`src/rtl/pending_encoder_pkg.sv`:
```
// Shared types and helpers for the pending encoder: FSM state encoding and
// a width helper that never returns zero.
package pending_encoder_pkg;

  typedef enum logic {
    IDLE    = 1'b0,
    PRESENT = 1'b1
  } state_e;

  function automatic int clog2_min1(input int n);
    return (n < 2) ? 1 : $clog2(n);
  endfunction

endpackage

```
`src/rtl/pending_encoder_if.sv`:
```
// Output handshake and status bundle of the pending encoder.
interface pending_encoder_if #(
  parameter int N = 8
);
  import pending_encoder_pkg::*;
  localparam int W = clog2_min1(N);

  logic         out_valid;
  logic         out_ready;
  logic [W-1:0] out_idx;
  logic [N-1:0] pending;
  logic         overflow;

  modport master (
    output out_valid, out_idx, pending, overflow,
    input  out_ready
  );

  modport slave (
    input  out_valid, out_idx, pending, overflow,
    output out_ready
  );
endinterface

```
`src/rtl/pending_encoder_prio_search.sv`:
```
// Combinational find-first-set over N bits, searching upward from start and
// wrapping from N-1 to 0. start must be < N.
module prio_search
  import pending_encoder_pkg::*;
#(
  parameter int N = 8
) (
  input  logic [N-1:0]               vec,
  input  logic [clog2_min1(N)-1:0]   start,
  output logic                       found,
  output logic [clog2_min1(N)-1:0]   idx
);
  localparam int W = clog2_min1(N);

  logic [2*N-1:0] dbl;
  logic [N-1:0]   rot;
  int             off;
  int             sum;

  // Rotate so that bit 0 of rot is vec[start]; lowest set bit of rot wins.
  always_comb begin
    dbl   = {vec, vec} >> start;
    rot   = dbl[N-1:0];
    found = 1'b0;
    off   = 0;
    for (int k = N - 1; k >= 0; k--) begin
      if (rot[k]) begin
        found = 1'b1;
        off   = k;
      end
    end
    sum = int'(start) + off;
    if (sum >= N) sum = sum - N;
    idx = W'(sum);
  end

endmodule

```
`src/rtl/pending_encoder.sv`:
```
// Sticky request latch with one-at-a-time valid/ready index output.
// Define RR_PRIORITY_EN for round-robin search; default is lowest-index-first.
module pending_encoder
  import pending_encoder_pkg::*;
#(
  parameter int N = 8
) (
  input  logic          clk,
  input  logic          rst,
  input  logic          en,
  input  logic [N-1:0]  req,
  input  logic          clr_all,
  pending_encoder_if.master o
);
  localparam int W = clog2_min1(N);

  logic [N-1:0] pending_q, pending_d;
  logic [N-1:0] pop_mask;
  logic         overflow_q, overflow_d;
  state_e       state_q;
  logic         out_valid_q;
  logic [W-1:0] out_idx_q;
  logic         pop;
  logic         found;
  logic [W-1:0] start;
  logic [W-1:0] srch_idx;

  assign pop = out_valid_q & o.out_ready;

  // A same-cycle request on the popped bit re-sets it, so it is never lost.
  always_comb begin
    pop_mask   = pop ? (N'(1) << out_idx_q) : '0;
    pending_d  = (pending_q & ~pop_mask) | (en ? req : '0);
    overflow_d = en & (|(req & pending_q & ~pop_mask));
    if (clr_all) begin
      pending_d  = '0;
      overflow_d = 1'b0;
    end
  end

`ifdef RR_PRIORITY_EN
  logic [W-1:0] rr_ptr_q, rr_ptr_d;

  always_comb begin
    rr_ptr_d = rr_ptr_q;
    if (pop && !clr_all)
      rr_ptr_d = (int'(out_idx_q) == N - 1) ? '0 : out_idx_q + 1'b1;
  end

  always_ff @(posedge clk) begin
    if (rst) rr_ptr_q <= '0;
    else     rr_ptr_q <= rr_ptr_d;
  end

  assign start = rr_ptr_q;
`else
  assign start = '0;
`endif

  prio_search #(.N(N)) u_search (
    .vec   (pending_q),
    .start (start),
    .found (found),
    .idx   (srch_idx)
  );

  always_ff @(posedge clk) begin
    if (rst) begin
      pending_q  <= '0;
      overflow_q <= 1'b0;
    end else begin
      pending_q  <= pending_d;
      overflow_q <= overflow_d;
    end
  end

  // The presented index is frozen in PRESENT; newer arrivals wait for IDLE.
  always_ff @(posedge clk) begin
    if (rst) begin
      state_q     <= IDLE;
      out_valid_q <= 1'b0;
      out_idx_q   <= '0;
    end else if (clr_all) begin
      state_q     <= IDLE;
      out_valid_q <= 1'b0;
    end else begin
      case (state_q)
        IDLE: begin
          if (found) begin
            out_idx_q   <= srch_idx;
            out_valid_q <= 1'b1;
            state_q     <= PRESENT;
          end
        end
        PRESENT: begin
          if (pop) begin
            out_valid_q <= 1'b0;
            state_q     <= IDLE;
          end
        end
        default: state_q <= IDLE;
      endcase
    end
  end

  assign o.out_valid = out_valid_q;
  assign o.out_idx   = out_idx_q;
  assign o.pending   = pending_q;
  assign o.overflow  = overflow_q;

endmodule
```
`src/flat_wrapper.sv`:
```
// flat-port wrapper written by rule: the top's interface ports become plain ports
module pending_encoder_flat import pending_encoder_pkg::*;
#(
  parameter int N = 8
)
  (clk, rst, en, req, clr_all, o_out_valid, o_out_idx, o_pending, o_overflow, o_out_ready);
  pending_encoder_if #(.N(N)) o_i ();
  input  logic clk;
  input  logic rst;
  input  logic en;
  input  logic [N-1:0] req;
  input  logic clr_all;
  output wire logic [$bits(o_i.out_valid)-1:0] o_out_valid;
  output wire logic [$bits(o_i.out_idx)-1:0] o_out_idx;
  output wire logic [$bits(o_i.pending)-1:0] o_pending;
  output wire logic [$bits(o_i.overflow)-1:0] o_overflow;
  input wire logic [$bits(o_i.out_ready)-1:0] o_out_ready;
  assign o_out_valid = o_i.out_valid;
  assign o_out_idx = o_i.out_idx;
  assign o_pending = o_i.pending;
  assign o_overflow = o_i.overflow;
  assign o_i.out_ready = o_out_ready;
  pending_encoder #(.N(N)) u_core (.clk(clk), .rst(rst), .en(en), .req(req), .clr_all(clr_all), .o(o_i));
endmodule
```
`config.mk`:
```
export PLATFORM = asap7
export DESIGN_NAME = pending_encoder_flat
export DESIGN_NICKNAME = d
export VERILOG_FILES = /design/src/rtl/pending_encoder_pkg.sv /design/src/rtl/pending_encoder_if.sv /design/src/rtl/pending_encoder_prio_search.sv /design/src/rtl/pending_encoder.sv /design/src/flat_wrapper.sv
export SDC_FILE = /design/constraint.sdc
export NUM_CORES = 1
export LEC_CHECK = 0
export BUFFER_PORTS_ARGS = -buffer_cell BUFx4_ASAP7_75t_R
export CAP_MARGIN = 20
export CORE_UTILIZATION = 46
export CORNER = BC
export CTS_CLUSTER_SIZE = 16
export DETAILED_ROUTE_END_ITERATION = 7
export PLACE_DENSITY = 0.74
export SLEW_MARGIN = 30
export SYNTH_ARGS = -nofsm -noshare
export SYNTH_HDL_FRONTEND = slang
export SYNTH_SLANG_ARGS = --single-unit
```
`constraint.sdc`:
```
# times in ps, capacitances in fF
create_clock -name clk -period 170 [get_ports clk]
set_input_delay 8.5 -clock clk [delete_from_list [all_inputs] [get_ports clk]]
set_output_delay 8.5 -clock clk [all_outputs]
set_load 5 [all_outputs]
```
## After elaboration in Yosys (flattened, before gate mapping)

Index checks and enable logic that the tools add are counted.

| storage, ports and cells | value |
|---|---|
| register bits | 14 |
| input bits | 13 |
| output and inout bits | 13 |
| word-level logic and storage cells | 48 |

| cells by class | value |
|---|---|
| add/subtract/negate cells | 1 |
| $lt $le $gt $ge | 1 |
| equal/unequal tests | 2 |
| shift operators | 1 |
| muxes and demuxes | 25 |
| bitwise gates (word level) | 9 |
| reductions and logical operators | 4 |

Operators by type and width:

| operator | number |
|---|---|
| 32-bit 2-to-1 mux | 7 |
| 32-bit by 5-bit greater-or-equal comparator with 1-bit output, second input constant | 1 |
| 8-bit AND | 3 |
| 8-bit 2-to-1 mux | 2 |
| 1-bit 2-to-1 mux | 12 |
| 8-bit NOT | 1 |
| 8-bit OR | 1 |
| 8-bit OR reduction | 1 |
| 1-bit by 3-bit << shifter with 8-bit output, first input constant | 1 |
| 3-bit 2-to-1 mux | 2 |
| 1-bit one-hot mux with 2 select lines | 2 |
| 3-bit AND reduction | 1 |
| 3-bit by 1-bit subtractor with 3-bit output, second input constant | 1 |
| 1-bit AND | 2 |
| 2-bit by 1-bit inequality test with 1-bit output, second input constant | 1 |
| 2-bit inequality test, second input constant | 1 |
| 1-bit NOT | 2 |
| 2-bit AND reduction | 1 |
| 2-bit OR reduction | 1 |

## Logic depth before layout (Yosys ltp)

Gate-level depths: netlist (run 1).

| depth | value |
|---|---|
| depth after elaboration | 10 |
| mapped depth | 5 |

## Modules after synthesis

From an unflattened synthesis (run 1), not the netlist that was laid out.

| second synthesis, totals | value |
|---|---|
| cell total of the unflattened synthesis | 197 |
| area, all modules | 22.847 um^2 |

By module, submodules not included:

| module | instances | cells each | area each (um^2) |
|---|---|---|---|
| prio_search | 1 | 113 | 12.524 |
| pending_encoder | 1 | 84 | 10.323 |

## Worst setup path before layout (run 1)

OpenSTA, ideal clock, no wires.

| timing | value |
|---|---|
| kind | register to register |
| start | reg u_core.out_idx_q[1] (netlist: u_core.o.out_idx[1]) |
| end | reg u_core.overflow_q (netlist: u_core.o.overflow) |
| arrival | 165.3 ps |
| required time | 159.9 ps |
| setup slack | -5.4 ps |
| stages on the path, launching flop included | 6 |
| period minus slack after synthesis | 175.4 ps |
| path through | DFFHQNx1 INVx2 OR5x1 AO32x1 AO221x1 OA211x2 |

| on the way | value |
|---|---|
| longest elaborated chain between the ends | 6 |

Ends and longest elaborated chain:

| what | line | RTL |
|---|---|---|
| start, declared | pending_encoder.sv:22 | `logic [W-1:0] out_idx_q;` |
| start signal, assigned | pending_encoder.sv:90 | `out_idx_q <= srch_idx;` |
| 1-bit by 3-bit << shifter with 8-bit output | pending_encoder.sv:32 | `pop_mask = pop ? (N'(1) << out_idx_q) : '0;` |
| 8-bit 2-to-1 mux | pending_encoder.sv:32 |  |
| 8-bit NOT | pending_encoder.sv:34 | `overflow_d = en & (\|(req & pending_q & ~pop_mask));` |
| 8-bit AND | pending_encoder.sv:34 |  |
| 8-bit OR reduction | pending_encoder.sv:34 |  |
| 1-bit AND | pending_encoder.sv:34 |  |
| end signal, assigned | pending_encoder.sv:73 | `overflow_q <= overflow_d;` |
| end, declared | pending_encoder.sv:19 | `logic overflow_q, overflow_d;` |

Every way passes these cells.
A chain may end at the register's enable or synchronous reset.

## Final worst setup path (run 1)

| timing | value |
|---|---|
| start | reg u_core.out_valid_q (netlist: u_core.o.out_valid) |
| end | reg u_core.overflow_q (netlist: u_core.o.overflow) |

| on the way | value |
|---|---|
| longest elaborated chain between the ends | 6 |

Ends and longest elaborated chain:

| what | line | RTL |
|---|---|---|
| start, declared | pending_encoder.sv:21 | `logic out_valid_q;` |
| start signal, assigned | pending_encoder.sv:81 | `out_valid_q <= 1'b0;` |
| start signal, assigned | pending_encoder.sv:85 | `out_valid_q <= 1'b0;` |
| start signal, assigned | pending_encoder.sv:91 | `out_valid_q <= 1'b1;` |
| 1-bit AND | pending_encoder.sv:28 | `assign pop = out_valid_q & o.out_ready;` |
| 8-bit 2-to-1 mux | pending_encoder.sv:32 |  |
| 8-bit NOT | pending_encoder.sv:34 |  |
| 8-bit AND | pending_encoder.sv:34 |  |
| 8-bit OR reduction | pending_encoder.sv:34 |  |
| 1-bit AND | pending_encoder.sv:34 |  |

Every way passes these cells.

==> summary.txt, run 1 <==
Clock network
  • TritonCTS buffer count: 3
  • H-tree Lvls: 1
  • Clock-pin transition on the worst setup and hold timing paths: 19 ps
  • Clock latency on the worst-skew pair: 32 ps
  • TritonCTS clock tree: built
  • Root Buffer: BUFx2
  • CTS Buffer Depth: 2
  • Sink Count: 14

Synth
  • Mapped Area: 11.27 um^2
  • Syn. warnings: 1
  • Area leader, netlist: DFFHQNx1
  • Main synth FF type: DFFHQNx1
  • Unique masters post-synth: 24
  • Synth async-reset ratio: 0
  • Post-Syn Nets: 104
  • Post-Syn Instances: 91
  • Ranking of synthesized cells by area: DFFHQNx1 36%, AND2x2 12%, AO21x1 6.2%
  • Synth cell count leaders: 15 x AND2x2, 14 x DFFHQNx1, 12 x INVx1, 8 x AO21x1, 6 x OR5x1
  • Cell with the most instances after synthesis: AND2x2
  • Avg Inst Size Synth: 0.1238 um^2
  • Number of synthesized register bits: 14
  • Sequential-to-total area share from yosys stat: 0.3622
  • Yosys top cell area share: 0.3622

Critical path
  • Worst Path Arrival: 197 ps
  • Crit start category: flop
  • Reg-to-reg slack, setup: 4 ps
  • Critical Path Sink Type: flop
  • Worst path required time: 200 ps
  • Critical path class: reg -> reg
  • Crit Path Max Fanout: 9

Placed design
  • DP Worst Slack: -1.126 ps
  • Placed Area: 15.10 um^2
  • Port bufs: 25
  • Routability cong.: 0.5113
  • Hpwl dp: 195.2 um

STA
  • # setup viols final: 0
  • Final hold vios: 0
  • Slew headroom: 0.8376
  • Max-slew violation count: 0
  • Fin crit share: 0.9787
  • Least-Margin Pin Slew: 51.98 ps
  • Max frequency: 6010 MHz
  • Skew final: 2.569 ps
  • Setup ws final: 3.614 ps
  • Tmin final: 166.4 ps

Layout
  • Final Net Count: 137
  • Design area: 15.48 um^2
  • Proportion of layout cells with a drive suffix above 1: 0.5203
  • Area grow syn2layout: 37.39%
  • Diodes inserted: 0

Floorplan
  • # rows: 18
  • Starting Density: 0.4719
  • Die height: 6.949 um
  • Core area: 23.88 um^2
  • DIE AREA: 48.29 um^2
  • Die X: 6.949 um
  • Io pins: 26

Worst hold path
  • Hold Crit Class: in -> reg

Global route
  • GRT overflow: 0
  • First-pass GRT wire length: 408 um
  • Vias in the first global route: 930
  • Largest net degree at the start of global routing: 12
  • GRT Total Usage: 0.06574

Detailed routing
  • Detailed Routing Iterations Pass 1: 3
  • DRT M2 WL: 95 um
  • Antenna viol nets, final: 0
  • Via density: 6.151
  • Routed wire length: 246 um
  • Starting DRT DRC Count: 23
  • WL/cell: 1.547 um
  • Total number of vias: 978
  • Wire length on M4: 27 um
  • M3 wire len: 109 um
  • Residual DRC: 0
  • Top routing layer used: M5

Job
  • MaxCap Viol Count: 0

Pwr
  • Internal: 211.8 uW
  • PwrDens: 19460 nW/um^2
  • Clock power share: 0.239
  • Reg power frac: 0.473
  • Leakage: 0.01002 uW
  • Switching power: 89.49 uW
  • Peak supply drop: 6731 uV
  • Switching Share: 0.2970
  • Combinational power share: 0.288

Outcome
  • Status: finished clean
[cell type report]
type                    instances  area (um^2)
fillers                       136        8.398
multi-input cells              59        6.269
flip-flops and latches         14        4.112
repair buffers                 30        2.989
well taps                      36        1.050
inverters                      16       0.7727
clock buffers                   4       0.2916
[stage by stage]
step                total power, uW    util  hold slack (ps)  instances  setup TNS (ps)
global route                  309.0  0.6484            2.349        159        -0.05705
finish                        301.3  0.6484            2.312        159               0
detailed placement            232.4  0.6325            37.90        154          -1.126
global placement              232.1  0.6325            37.83        154          -1.043
floorplan                     202.0       -            15.68         91         -0.2841
CTS                           300.3  0.6447            2.529        158               0
[logic make-up after synthesis]
group / share of synthesized area
compound gates: 0.2186
simple gates: 0.3376
flops: 0.3622
buf+inv: 0.08150
[power by group through the flow]
stage	Clock (uW)	Sequential, uW	Combinational, uW
final	72.0	143	86.6
after global routing	76.0	143	89.9
after CTS	72.1	143	85.5
after detailed placement	0	147	85.1
after global placement	0	147	85.2
after floorplan	0	145	56.6
[registers in the layout, indices dropped and copies added (netlist names)]
name                count
u_core.o.out_idx        3
u_core.o.out_valid      1
u_core.o.overflow       1
u_core.o.pending        8
u_core.state_q          1
[cell usage in the layout (no fill, tap or decap)]
cell      instances
INVx1            12
BUFx3             5
AO221x1           2
BUFx4            25
DFFHQNx1         12
INVx2             3
AND5x2            1
AO21x1            8
OR5x1             6
AND4x2            1
OR3x1             1
AND2x2           15
NAND2x1           5
OR3x2             1
DFFHQNx2          2
AOI21x1           1
OA211x2           4
AO22x1            4
NOR3x1            1
OR4x1             2
BUFx2             4
AO32x1            2
AO32x2            1
INVx3             1
NOR2x1            1
AND3x1            2
OR3x4             1
[routing by layer]
layer / vias up / track usage
M1: 391 / -
M3: 69 / 0.1158
M6: 0 / 0
M2: 503 / 0.1445
M7: - / 0
M5: 0 / 0.03391
M4: 15 / 0.03146
[what timing repair did]
item	CTS	global route
setup buffers	0	1
endpoints found under the setup margin	0	1
hold buffers	0	0
resized for setup	0	0
endpoints found under the hold margin	0	0
[critical path, cell delays in order, from the launching register on]
cell and delay (ps):
DFFHQNx1 55, OR5x1 39, AO32x1 24, AO221x1 23
OA211x2 22
[worst paths after layout]
kind,startpoint,end,cells past startpoint
worst max-delay path,u_core.o.out_valid$_SDFFE_PP0P_,u_core.o.overflow$_SDFF_PP0_,4
worst min-delay path,rst,u_core.o.out_idx[2]$_SDFFE_PP0P_,3
worst min register to register,u_core.state_q$_SDFF_PP0_,u_core.state_q$_SDFF_PP0_,2
worst max register to register,u_core.o.out_valid$_SDFFE_PP0P_,u_core.o.overflow$_SDFF_PP0_,4
Note: power is estimated with default switching activity, not from simulation.
==> inputs of run 2 (changes only) <==
--- a/config.mk
+++ b/config.mk
@@ -11,6 +11,7 @@
 export CORNER = BC
 export CTS_CLUSTER_SIZE = 16
 export DETAILED_ROUTE_END_ITERATION = 7
+export GPL_TIMING_DRIVEN = 0
 export PLACE_DENSITY = 0.74
 export SLEW_MARGIN = 30
 export SYNTH_ARGS = -nofsm -noshare
==> run 2 against run 1 <==
Net effect: sequential power barely moved; critical endpoint unchanged; non-clock buffer count rose by 2; final area rose by 1.7%; critical path depth rose by 1; highest routed layer unchanged; count of clock-buffer cells in the layout did not move; worst setup slack got worse by 0.40 ps; critical path type unchanged; via count fell by 1.2%; global-route usage fell by 0.084 points; hold slack got worse by 0.32 ps; largest cell class unchanged.
==> summary.txt, run 2 (synthesis gave the netlist of run 1 again) <==
Outcome
  • Status: finished clean

Layout
  • Diodes inserted: 0
  • Max reg flops: 8
  • Area grow syn2layout: 39.72%
  • Proportion of layout cells with a drive suffix above 1: 0.5280
  • Commonest non-fill, non-tap cell in the layout: BUFx4
  • Commonest non-fill, non-tap cells in the layout: 25 x BUFx4, 15 x AND2x2, 12 x INVx1, 12 x DFFHQNx1, 8 x AO21x1
  • Multi-input logic area: 6.269 um^2
  • Fill cells: 137
  • Count of non-filler cells in the finished layout: 161
  • Final Net Count: 139
  • Register area: 4.112 um^2

STA
  • Max-slew violation count: 0
  • Fin crit share: 0.9811
  • Unrepaired setup endpoints after global routing: no
  • Least-Margin Pin Slew: 34.14 ps
  • # setup viols final: 0
  • Tmin final: 166.8 ps
  • Skew final: 2.229 ps
  • Max frequency: 5996 MHz
  • Final TNS setup: 0 ps
  • Hold WS: 1.988 ps
  • Final hold vios: 0
  • Slew headroom: 0.8933

Detailed routing
  • Starting DRT DRC Count: 42
  • Via density: 6.000
  • Wire length on M4: 21 um
  • M3 wire len: 119 um
  • DRT M2 WL: 95 um
  • Detailed Routing Iterations Pass 1: 2
  • WL/cell: 1.522 um
  • Antenna viol nets, final: 0
  • Total number of vias: 966
  • Residual DRC: 0
  • Routed wire length: 245 um

Critical path
  • Crit Path Max Fanout: 7
  • Worst Path Arrival: 198 ps
  • Critical path class: reg -> reg
  • Crit path cell chain: INVx2 > OR5x1 > AO32x1 > AO221x1 > OA211x2
  • Worst path required time: 201 ps
  • CP max stage delay: 54 ps
  • Critical Path Sink Type: flop
  • Critical path's slowest cell: DFFHQNx2
  • Crit start category: flop

Clock network
  • Sink Count: 14
  • TritonCTS buffer count: 3
  • CTS Buffer Depth: 2
  • TritonCTS clock tree: built
  • H-tree Lvls: 1
  • Clock-pin transition on the worst setup and hold timing paths: 19 ps
  • Root Buffer: BUFx2
  • Clock latency on the worst-skew pair: 32 ps

Global route
  • GRT Total Usage: 0.06490
  • First-pass GRT wire length: 403 um
  • Largest net degree at the start of global routing: 11
  • GRT overflow: 0
  • Vias in the first global route: 945

Floorplan
  • Starting Density: 0.4719
  • Die X: 6.949 um
  • # rows: 18
  • Core area: 23.88 um^2
  • Die height: 6.949 um
  • Io pins: 26
  • DIE AREA: 48.29 um^2

Pwr
  • Peak supply drop: 10710 uV
  • PwrDens: 19840 nW/um^2
  • Leakage: 0.01028 uW

Job
  • MaxCap Viol Count: 0

Worst hold path
  • Hold Crit Class: in -> reg

Placed design
  • Routability cong.: 0.4846
  • Port bufs: 25
  • Cell count after placement: 152
  • Hpwl dp: 198.8 um
run 2: cell type report:
type	instances	area share
Buffer	2	0.01389
Clock buffer	4	0.02130
Inverter	16	0.04907
Multi-Input combinational cell	59	0.3981
Sequential cell	14	0.2611
Tap cell	36	0.06667
Timing Repair Buffer	30	0.1898
run 2: worst max-delay path, delay by kind of cell, from the launching register on:
kind            cells  cell delay [ps]
compound gates      3               70
simple gates        1               32
buf+inv             1                9
flops               1               54
run 2: worst paths after layout:
check / start / to / slack [ps] / depth (start not counted)
worst max register to register: u_core.o.out_idx[1]$_SDFFE_PP0P_ / u_core.o.overflow$_SDFF_PP0_ / 3 / 5
worst min-delay path: rst / u_core.o.out_idx[2]$_SDFFE_PP0P_ / 2 / 3
worst max-delay path: u_core.o.out_idx[1]$_SDFFE_PP0P_ / u_core.o.overflow$_SDFF_PP0_ / 3 / 5
worst min register to register: u_core.state_q$_SDFF_PP0_ / u_core.state_q$_SDFF_PP0_ / 48 / 2
run 2: metrics by stage:
step           total power [uW]  instance area, um^2  setup WS, ps    util
6_report                  312.3                15.75         3.211  0.6593
4_1_cts                   306.4                15.25        0.8291  0.6386
3_3_place_gp              228.7                14.92        -3.182  0.6245
3_5_place_dp              229.7                14.92        -3.356  0.6245
5_1_grt                   320.6                15.75        0.3090  0.6593
2_1_floorplan             202.0                11.31       -0.2841       -
run 2: per-layer routing:
| layer | share of wire | global-route usage |
|---|---|---|
| M7 | 0 | 0 |
| M6 | 0 | 0 |
| M5 | 0.037 | 0.02348 |
| M4 | 0.086 | 0.02806 |
| M3 | 0.49 | 0.1274 |
| M2 | 0.39 | 0.1389 |
run 2: what timing repair did:
| item | CTS | global route |
|---|---|---|
| setup buffers | 0 | 5 |
| hold buffers | 0 | 0 |
| gates resized for setup | 0 | 1 |
| setup endpoints to repair | 0 | 2 |
run 2: power breakdown:
part | leakage, uW | switching, uW | total, uW | internal [uW]
Clock | 0.000217 | 42.5 | 80.5 | 38.0
Sequential | 0.00237 | 8.86 | 142 | 133
Combinational | 0.00769 | 40.2 | 89.9 | 49.8
